## src/rtl/int_exec_unit.sv

```systemverilog
// Integer execute stage: ALU ops and branch conditions from RISC-V funct3, valid/ready on both sides.
// Shifts are iterative (1 bit/cycle) unless BARREL_SHIFT_EN is defined, which makes them single-cycle.
module int_exec_unit #(
  parameter int XLEN = 32
) (
  input  logic            clk,
  input  logic            rst,
  input  logic            flush,
  input  logic            req_valid,
  output logic            req_ready,
  input  logic            req_is_br,
  input  logic [2:0]      req_funct3,
  input  logic            req_alt,
  input  logic [XLEN-1:0] req_a,
  input  logic [XLEN-1:0] req_b,
  output logic            rsp_valid,
  input  logic            rsp_ready,
  output logic [XLEN-1:0] rsp_result,
  output logic            rsp_taken,
  output logic            rsp_illegal,
  output logic [1:0]      dbg_state
);
  localparam int SHW = $clog2(XLEN);

  // Handshake: a request transfers on a cycle where req_valid && req_ready; a response
  // transfers on rsp_valid && rsp_ready, and rsp_* hold steady until then.
  typedef enum logic [1:0] {S_IDLE = 2'd0, S_SHIFT = 2'd1, S_DONE = 2'd2} state_t;

  state_t          state, state_nx;
  logic            accept;
  logic            start_shift;
  logic            shift_last;
  logic [XLEN-1:0] shift_value;
  logic [XLEN-1:0] comb_result;
  logic            comb_taken;
  logic            comb_illegal;
  logic [SHW-1:0]  shamt;

  assign shamt     = req_b[SHW-1:0];
  assign rsp_valid = (state == S_DONE);
  assign dbg_state = state;

  // Single-cycle datapath: everything except a non-zero iterative shift
  always_comb begin
    comb_result  = '0;
    comb_taken   = 1'b0;
    comb_illegal = 1'b0;
    start_shift  = 1'b0;
    if (req_is_br) begin
      case (req_funct3)
        3'b000:  comb_taken = (req_a == req_b);
        3'b001:  comb_taken = (req_a != req_b);
        3'b100:  comb_taken = ($signed(req_a) <  $signed(req_b));
        3'b101:  comb_taken = ($signed(req_a) >= $signed(req_b));
        3'b110:  comb_taken = (req_a <  req_b);
        3'b111:  comb_taken = (req_a >= req_b);
        default: comb_illegal = 1'b1;
      endcase
    end else begin
      case (req_funct3)
        3'b000: comb_result = req_alt ? (req_a - req_b) : (req_a + req_b);
`ifdef BARREL_SHIFT_EN
        3'b001: comb_result = req_a << shamt;
        3'b101: begin
          if (req_alt) comb_result = $signed(req_a) >>> shamt;
          else         comb_result = req_a >> shamt;
        end
`else
        3'b001, 3'b101: begin
          if (shamt == '0) comb_result = req_a;
          else             start_shift = 1'b1;
        end
`endif
        3'b010:  comb_result = {{(XLEN-1){1'b0}}, ($signed(req_a) < $signed(req_b))};
        3'b011:  comb_result = {{(XLEN-1){1'b0}}, (req_a < req_b)};
        3'b100:  comb_result = req_a ^ req_b;
        3'b110:  comb_result = req_a | req_b;
        default: comb_result = req_a & req_b;
      endcase
    end
  end

`ifdef BARREL_SHIFT_EN
  assign shift_last  = 1'b0;
  assign shift_value = '0;
`else
  logic [XLEN-1:0] acc;
  logic [SHW-1:0]  cnt;
  logic            sh_left;
  logic            sh_arith;

  assign shift_value = sh_left ? {acc[XLEN-2:0], 1'b0} : {sh_arith & acc[XLEN-1], acc[XLEN-1:1]};
  assign shift_last  = (state == S_SHIFT) && (cnt == SHW'(1));

  always_ff @(posedge clk) begin
    if (rst || flush) begin
      acc      <= '0;
      cnt      <= '0;
      sh_left  <= 1'b0;
      sh_arith <= 1'b0;
    end else if (accept && start_shift) begin
      acc      <= req_a;
      cnt      <= shamt;
      sh_left  <= (req_funct3 == 3'b001);
      sh_arith <= req_alt;
    end else if (state == S_SHIFT) begin
      acc <= shift_value;
      cnt <= cnt - SHW'(1);
    end
  end
`endif

  // Next state; DONE with rsp_ready behaves like IDLE so back-to-back ops need no bubble
  always_comb begin
    state_nx  = state;
    req_ready = !flush && ((state == S_IDLE) || ((state == S_DONE) && rsp_ready));
    accept    = req_valid && req_ready;
    case (state)
      S_IDLE:  state_nx = S_IDLE;
      S_SHIFT: if (shift_last) state_nx = S_DONE;
      S_DONE:  if (rsp_ready) state_nx = S_IDLE;
      default: state_nx = S_IDLE;
    endcase
    if (accept) state_nx = start_shift ? S_SHIFT : S_DONE;
    if (flush)  state_nx = S_IDLE;
  end

  always_ff @(posedge clk) begin
    if (rst) begin
      state       <= S_IDLE;
      rsp_result  <= '0;
      rsp_taken   <= 1'b0;
      rsp_illegal <= 1'b0;
    end else begin
      state <= state_nx;
      if (accept && !start_shift) begin
        rsp_result  <= comb_result;
        rsp_taken   <= comb_taken;
        rsp_illegal <= comb_illegal;
      end else if (shift_last && !flush) begin
        rsp_result  <= shift_value;
        rsp_taken   <= 1'b0;
        rsp_illegal <= 1'b0;
      end
    end
  end
endmodule
```

## config.mk

```make
export PLATFORM = ihp-sg13g2
export DESIGN_NAME = int_exec_unit
export DESIGN_NICKNAME = d
export VERILOG_FILES = /design/src/rtl/int_exec_unit.sv
export SDC_FILE = /design/constraint.sdc
export NUM_CORES = 1
export LEC_CHECK = 0
export ABC_AREA = 1
export BUFFER_PORTS_ARGS = -buffer_cell sg13g2_buf_1
export CORE_MARGIN = 35
export CORE_UTILIZATION = 34
export CTS_CLUSTER_DIAMETER = 30
export DETAILED_ROUTE_END_ITERATION = 10
export PLACE_DENSITY_LB_ADDON = 0.3
export SETUP_SLACK_MARGIN = 0.05
export SYNTH_ARGS = -nofsm -noshare
export SYNTH_HDL_FRONTEND = slang
export SYNTH_SLANG_ARGS = --single-unit
export TNS_END_PERCENT = 10
```

## constraint.sdc

```tcl
create_clock -name clk -period 3.1 [get_ports clk]
set_input_delay 0.31 -clock clk [delete_from_list [all_inputs] [get_ports clk]]
set_output_delay 0.31 -clock clk [all_outputs]
set_load 0.05 [all_outputs]
```

**Word level (Yosys, flattened, before mapping)**

Index checks and enable logic that the tools add are counted.

- Bits in registers: 75
- Memory bits (writable): 0
- Bits in read-only memories: 0
- Output and inout port bits: 38
- Bits of input ports: 74
- Logic and storage cells: 79
- Bits in latches: 0
- Memories: 0

- Reductions and logical operators: 20
- Bitwise gates (word level): 4
- Magnitude comparators: 4
- Divide/modulo/power cells: 0
- $mul: 0
- Equality and inequality tests: 14
- Add/subtract/negate cells: 3
- Multiplexer cells: 26
- Shifts and indexed selects: 0

Operator list:

| operator | number |
|---|---|
| $mux W32 | 8 |
| $pmux W32 S6 | 1 |
| $ge A32 B32 Y1 | 2 |
| $lt A32 B32 Y1 | 2 |
| $add A32 B32 Y32 | 1 |
| $and A32 B32 Y32 | 1 |
| $eq A32 B32 Y1 | 1 |
| $ne A32 B32 Y1 | 1 |
| $or A32 B32 Y32 | 1 |
| $sub A32 B32 Y32 | 1 |
| $xor A32 B32 Y32 | 1 |
| $eq A3 B3 Y1 const B | 4 |
| $mux W5 | 2 |
| $mux W1 | 9 |
| $mux W2 | 4 |
| $logic_and A1 B1 Y1 | 7 |
| $eq A3 B2 Y1 const B | 2 |
| $pmux W1 S6 | 1 |
| $reduce_or A6 Y1 | 1 |
| $eq A5 B1 Y1 const B | 1 |
| $logic_not A5 Y1 | 1 |
| $sub A5 B1 Y5 const B | 1 |
| $pmux W2 S2 | 1 |
| $reduce_bool A2 Y1 | 2 |
| other kinds (12) | 15 |

**Logic depth before layout (Yosys ltp)**

Gate-level depths: netlist (run 1).

- Depth in word-level cells: 7
- Mapped depth: 41
- Gate-level depth less buffers: 40

**Least setup slack after synthesis (run 1)**

No wires, ideal clock.

- Path type: in2reg
- Start: in req_b[1]
- End: reg rsp_result[31]
- Library setup time: 0.123 ns
- Slack: 0.828 ns
- Path buffers: 1
- Data arrival time: 2.149 ns
- Cell stages on the path: 41
- Required time: 2.977 ns
- Cell sequence: buf_4 inv_1 nand2_2 nand2_2 nand2_1 nand2_2 nand2_2 nand2_2 nand2_2 nand2_2 nand2_2 nand2_2 nand2_1 nand3_1 nand2_2 nand2_2 nand2_2 nand2_1 (+5 left out) nand2_2 nand2_2 nand2_1 nand2_2 nand2_1 nand2_2 nand2_1 nand2_2 nand2_1 nand2_2 nand2_1 nand2_2 nand2_1 nand2_1 nand3_1 nand2_1 nand2_1 a21oi_2

- Word-level cells in the longest chain between the ends: 7
- Elaborated cells on any way between the ends: 14
- Those cells by class: 2 x add/sub; 8 x mux; 4 x reduce/logical

RTL lines:

| element | line | RTL |
|---|---|---|
| from (decl) | 15 | `input logic [XLEN-1:0] req_b,` |
| parallel branches: the longest is 7 deep, another holds $add A32 B32 Y32 | -- |  |
| to (signal assigned) | 137 | `rsp_result <= comb_result;` |
| to (signal assigned) | 141 | `rsp_result <= shift_value;` |
| to (decl) | 18 | `output logic [XLEN-1:0] rsp_result,` |

Several ways; the timed one is not identified.
A chain may end at the register's enable or synchronous reset.

**Final worst setup path (run 1)**

- Start: in req_b[0]
- End: reg rsp_result[31]

Same word-level chain as after synthesis.

==> summary.md, run 1 <==
| Metric | Value |
|---|---|
| Status | complete, but fails checks |
| Failing checks | fanout limit |
| Vias post-DR | approximately 9,400 |
| Maximum vdd drop | ~0.011 V |
| Worst EP required | 3.27 ns |
| Total routed wirelength | 42,900 um |
| Max-fanout violation count | 1 |
| Post-route ant nets | 0 |
| Clk pwr share | 0.372 |
| Maximum number of pins on one net before global-route repair | 17 |
| Post_cts resized | 0 |
| Fin Setup TNS | 0 ns |
| Die Ht | about 280 um |
| Flops & latches, synth | 75 |
| Slew Viols, Final | 0 |
| Top-area cell type share of the netlist area | 0.254 |
| DRC viols | 0 |
| Sequential-to-total area share from yosys stat | 0.254 |
| Initial antenna violation count | 0 |
| P per Cell Area | 186 mW/mm2 |
| Starting DRT DRC Count | roughly 620 |
| Critical path capture point type | register |
| Area of the multi-input gates | slightly below 0.009 mm2 |
| Core area | 0.0413 mm2 |
| Area contributors post-synth | dfrbpq_1 25%, a21oi_1 11%, o21ai_1 10%, nand2_1 10%, nor2_1 8.9% |
| Endpoints failing hold | 0 |
| DR vias/cell | 6.05 |
| CP arrival | about 2.7 ns |
| Max stage delay cell, worst path | buf_1 |
| Non-filler instance count after layout | ~1,500 |
| CP max FO | 5 |
| Final min period | approximately 2.5 ns |
| CTS Buffer Depth | 2 |
| Critical Path Start Type | input pin |
| Syn Inst Count | between 1,000 and 1,500 |
| Die footprint | 0.0763 mm2 |
| N_taps | 0 |
| FP Rows | 53 |
| Sequential Power Share | 0.447 |
| Worst Path Class, Setup | input pin to register |
| CTS tree | built |
| Largest area contributor in the netlist | dfrbpq_1 |
| Final setup violation count | 0 |
| Fraction of layout cells with a size suffix above 1 | 0.0931 |
| Routed WL per cell | 27.7 um |
| Slew HR | 0.844 |
| Cell Area, Synth | roughly 0.014 mm2 |
| Number of global-route vias before repair | 9,296 |
| Syn avg cell area | about 11 um2 |
| Placed insts | ~1,500 |
| Grt total ovfl | 0 |
| Main synth FF type | dfrbpq_1 |
| Crit-path max cell delay | roughly 0.15 ns |
| # Post-CTS Setup Buffers | 0 |
| Slew @ Worst Pin | slightly below 0.4 ns |
| Most common cell in the netlist | nand2_1 |
| Input/output buffers | ~110 |
| Root Driver | buf_8 |
| HP Class | input pin to register |
| # hold bufs at CTS | 0 |
| Die X | roughly 280 um |
| Max_cap viols | 0 |
| Worst path most repeated cell | nand2_2 |
| Synth cell count leaders | 200 x nand2_1, 178 x nor2_1, 172 x a21oi_1, 171 x inv_1, 162 x o21ai_1 |
| Switching Fraction | 0.249 |
| Metal4 WL | 2140 um |
| Psw | about 760 uW |
| Fillers | between 2,000 and 3,000 |
| Nets@finish | about 1,600 |
| Leakage | 1590 nW |
| Area Growth Syn to Fin | 13.1% |
| I/O pin cnt | between 100 and 150 |
| Period utilization | 0.802 |
| First-pass GRT wire length | about 64,000 um |
| CTS H-tree lvls | 4 |
| Metal2 WL | roughly 21,000 um |
| Register area | about 0.0037 mm2 |
| Drt first pass iters | 5 |
| CTS clk-pin slew, worst paths | 0.03 ns |
| Distinct cells, synth | 37 |
| Cts bufs inserted | 17 |
| Worst-skew pair later-pin latency | about 0.30 ns |
| Starting Density | 0.351 |
| Placer Congestion | 0.507 |
| Setup Skew | approximately 0.0046 ns |
| Comb pwr share | 0.181 |
| Synth warn | 1 |
| Fmax | 402 MHz |
| Internal Pwr Total | 2.28 mW |
| Metal3 wire length | between 20,000 and 25,000 um |
| Gr usage total | 0.0726 |
| RSZ-0062 raised after global routing | false |
| DP Wirelength | roughly 36,000 um |
| Clk sinks | between 70 and 80 |
[power by group through the flow]
stage / Sequential (mW) / Combinational [mW] / Clock [mW]
2_1_floorplan: 1.41 / 0.360 / 0
3_3_place_gp: 1.37 / 0.539 / 0
3_5_place_dp: 1.37 / 0.542 / 0
4_1_cts: 1.36 / 0.545 / 1.15
5_1_grt: 1.36 / 0.611 / 1.19
6_report: 1.36 / 0.551 / 1.13
[final timing paths]
| check | start | endpoint | slack, ns | cells past startpoint |
|---|---|---|---|---|
| setup / recovery | req_b[0] | rsp_result[31] | 0.61 | 41 |
| hold / removal | rst | rsp_taken | 0.19 | 2 |
| setup reg to reg | dbg_state[1] | rsp_result[13] | 1.20 | 9 |
| hold reg to reg | acc[29] | acc[29] | 0.30 | 2 |
[worst max-delay path: cells and delay by family]
kind	cells	cell delay, ns
simple gates	38	2.11
buf+inv	2	0.19
compound gates	1	0.07
[state kept, by name, indices dropped and copies added, names as in the netlist]
| register | count |
|---|---|
| rsp_taken | 1 |
| sh_arith | 1 |
| rsp_illegal | 1 |
| sh_left | 1 |
| acc | 32 |
| dbg_state | 2 |
| rsp_result | 32 |
| cnt | 5 |
[final cells by class]
| type | count | share of cell area |
|---|---|---|
| diodes | 1 | 0.000333 |
| clock buffers | 17 | 0.0458 |
| clock inverters | 5 | 0.00166 |
| flip-flops and latches | 75 | 0.224 |
| tie cells | 75 | 0.0333 |
| repair buffers | 195 | 0.0870 |
| inverters | 183 | 0.0642 |
| multi-input cells | 996 | 0.543 |
[layer usage]
metal   GRT usage  share of wire  vias up
Metal1          -              -     4783
Metal2      0.170           0.48     4264
Metal3      0.124           0.47      303
Metal4   0.000332          0.050        2
Metal5          0       0.000093        -
[stage by stage]
step / total power, mW / util / hold WS (ns) / cell area [um2] / setup WS (ns)
finish: 3.04 / 0.397 / 0.186 / 16400 / 0.614
global placement: 1.91 / 0.378 / 0.289 / 15600 / 0.406
CTS: 3.06 / 0.397 / 0.147 / 16400 / 0.673
floorplan: 1.77 / - / 0.283 / 15000 / 0.828
detailed placement: 1.91 / 0.378 / 0.293 / 15600 / 0.364
global route: 3.16 / 0.397 / 0.166 / 16400 / 0.434
[logic make-up (layout without fill, tap and decap cells)]
group / after synthesis / after routing / share of synthesized area
AOI/OAI and AO/OA: 421 / 421 / 0.280
xor gates and xnor gates: 6 / 6 / 0.00602
buffers and inverters: 252 / 400 / 0.131
DFF: 75 / 75 / 0.254
muxes: 2 / 2 / 0.00263
other: 1 / 76 / 0.000502
and+or+nand+nor: 567 / 567 / 0.326
[layout by cell type, fill, tap and decap left out, types with 41 or more instances in the layout]
| master | instances |
|---|---|
| tiehi | 75 |
| nand2_2 | 76 |
| nand2_1 | 200 |
| inv_1 | 176 |
| a22oi_1 | 60 |
| nor2_1 | 178 |
| o21ai_1 | 162 |
| buf_1 | 190 |
| a21oi_1 | 172 |
| dfrbpq_1 | 75 |
| nand3_1 | 41 |
Note: power is estimated with default switching activity, not from simulation.
==> run 2, diff against run 1 <==
Clock period 3.1 ns to 2.4 ns, I/O delays scaled along.
==> run 2 against run 1 <==
The flow still finishes with violations (fanout limit). Non-clock buffer count up 114. Sequential cell count unchanged. Core utilization up 2.3 points. Sequential power up 29%. Hold slack worse by 0.040 ns. Count of clock-buffer cells in the layout unchanged. Largest cell class unchanged. Highest routed layer unchanged.
==> summary.md, run 2 (same netlist as run 1, synthesis figures left out) <==
| Metric | Value |
|---|---|
| Status | complete, but fails checks |
| Failing checks | fanout limit |
| Slew Viols, Final | 0 (unchanged) |
| Worst Path Class, Setup | input pin to register |
| Worst EP required | 2.57 ns (-0.70 ns) |
| Fin Setup TNS | 0 ns (unchanged) |
| Cts bufs inserted | 17 (unchanged) |
| CP max FO | 5 (unchanged) |
| Initial antenna violation count | 0 (unchanged) |
| Period utilization | 0.932 |
| Worst R2R End | rsp_result[26] |
| I/O pin cnt | 112 (unchanged) |
| Slew HR | 0.869 (+0.0246) |
| Max-fanout violation count | 1 (unchanged) |
| Area Growth Syn to Fin | 19.6% |
| Fin util | 0.420 (+0.0228) |
| Routed WL per cell | 26.8 um (-3.3%) |
| Pwr Total | 4.01 mW (+32%) |
| RSZ-0062 raised after global routing | true |
| Fmax | around 450 MHz |
| Maximum number of pins on one net before global-route repair | 17 (unchanged) |
| Core area | 0.0413 mm2 (unchanged) |
| Fillers | 2,767 (-2.1%) |
| Commonest non-fill, non-tap cell in the layout | buf_1 |
| Largest regs | acc x32, rsp_result x32, cnt x5 |
| Post-route ant nets | 0 (unchanged) |
| Cell count of the worst reg-to-reg path | 9 (unchanged) |
| CTS H-tree lvls | 4 (unchanged) |
| Slew @ Worst Pin | 0.329 ns (-0.0617 ns) |
| Final setup violation count | 0 (unchanged) |
| Vias post-DR | 9,837 (+5.2%) |
| Die Ht | 276 um (unchanged) |
| Most frequent cells in the layout | 297 x buf_1, 190 x nand2_1, 178 x nor2_1 |
| Max stage delay cell, worst path | o21ai_1 |
| Critical Path Start Type | input pin |
| Drt first pass iters | 5 (unchanged) |
| CTS Buffer Depth | 2 (unchanged) |
| Gr usage total | 0.0751 (+0.00247) |
| Leakage | 1540 nW (-2.9%) |
| FP Rows | 53 (unchanged) |
| Nets@finish | 1,731 (+7.1%) |
| Die footprint | 0.0763 mm2 (unchanged) |
| Min-Delay Path Depth | 2 (unchanged) |
| Root Driver | buf_8 |
| DRC viols | 0 (unchanged) |
| First-pass GRT wire length | 65,700 um (+3.3%) |
| Starting Density | 0.351 (unchanged) |
| Setup Skew | 0.00569 ns (+0.00107 ns) |
| CP arrival | 2.41 ns (-0.25 ns) |
| DP Wirelength | 37,600 um (+3.5%) |
| Grt total ovfl | 0 (unchanged) |
| Endpoints failing hold | 0 (unchanged) |
| Input/output buffers | 111 (unchanged) |
| Crit-path max cell delay | 0.18 ns (+0.03 ns) |
| Clk sinks | 75 (unchanged) |
| Worst path most repeated cell | nand2_2 |
| Worst Hold End | rsp_illegal |
| Worst reg2reg startpoint | cnt[2] |
| Number of global-route vias before repair | 9,662 (+3.9%) |
| DP Area | 0.0163 mm2 (+4.7%) |
| Final min period | approximately 2.2 ns |
| Fraction of layout cells with a size suffix above 1 | 0.100 (+0.00686) |
| Critical path capture point type | register |
| DR vias/cell | 5.93 (-2.0%) |
| # hold bufs at CTS | 0 (unchanged) |
| CTS clk-pin slew, worst paths | 0.03 ns (about the same) |
| N_taps | 0 (unchanged) |
| R2R Setup Slk | 0.67 ns (-0.53 ns) |
| Worst-skew pair later-pin latency | 0.30 ns (about the same) |
| CTS tree | built |
| Maximum vdd drop | 0.00502 V (-55%) |
| HP Class | input pin to register |
| Placer Congestion | 0.505 (-0.37%) |
| Final instance area | 0.0173 mm2 (+5.7%) |
| N_diodes | 0 (-1) |
| Hold path startpoint | rst |
| Starting DRT DRC Count | 663 (+6.8%) |
| Die X | 276 um (unchanged) |
| Total routed wirelength | 44,500 um (+3.8%) |
| P per Cell Area | 232 mW/mm2 (+25%) |
| Max_cap viols | 0 (unchanged) |
-- run 2: cell count changes in the layout (fill, tap and decap cells not counted), moves of 3 or more --
cell / previous run / this run
a21oi_1: 172 / 169
a21oi_2: 4 / 7
buf_1: 190 / 297
buf_2: 5 / 8
nand2_1: 200 / 190
nand2_2: 76 / 86
-- run 2: how the worst max path moves through the flow --
stage | slack [ns] | end | cells past startpoint | from
after global routing | 0.01 | rsp_result[26] | 29 | req_b[3]
after CTS | 0.13 | rsp_taken | 29 | req_b[2]
after floorplan | 0.20 | rsp_result[31] | 41 | req_b[1]
after detailed placement | -0.19 | rsp_taken | 29 | req_b[2]
after global placement | -0.15 | rsp_taken | 29 | req_b[2]
final | 0.16 | rsp_taken | 29 | req_b[2]
-- run 2: layout make-up --
type / instances / area (um2) / share of cell area
Clock buffer: 17 / 749 / 0.0433
Clock inverter: 5 / 27.2 / 0.00157
Inverter: 183 / 1050 / 0.0608
Multi-Input combinational cell: 996 / 8960 / 0.518
Sequential cell: 75 / 3670 / 0.212
Tie cell: 75 / 544 / 0.0314
Timing Repair Buffer: 309 / 2300 / 0.133
-- run 2: report_power, final --
part / switching, mW / internal [mW]
registers: 0.0150 / 1.74
logic: 0.536 / 0.250
clock network: 0.463 / 1.00
-- run 2: per-layer routing --
metal,wire (um),GRT usage,up-vias
Metal1,-,-,5025
Metal2,20900,0.174,4453
Metal3,20900,0.127,353
Metal4,2690,0.00355,6
Metal5,43,0,-
-- run 2: critical path: cells and delay by family --
kind            cells  cell delay [ns]
buf+inv             2             0.20
compound gates      8             0.88
simple gates       19             1.09
-- run 2: repair_timing --
action	CTS	global route
resized for setup	0	29
setup buffers	0	13
setup endpoints to repair	0	12
-- run 2: per-stage QoR --
stage	worst slack, ns	hold WS (ns)	cells
finish	0.163	0.147	1660
global route	0.0139	0.111	1660
CTS	0.125	0.105	1647
detailed placement	-0.188	0.297	1625
global placement	-0.149	0.293	1625
floorplan	0.198	0.283	1398
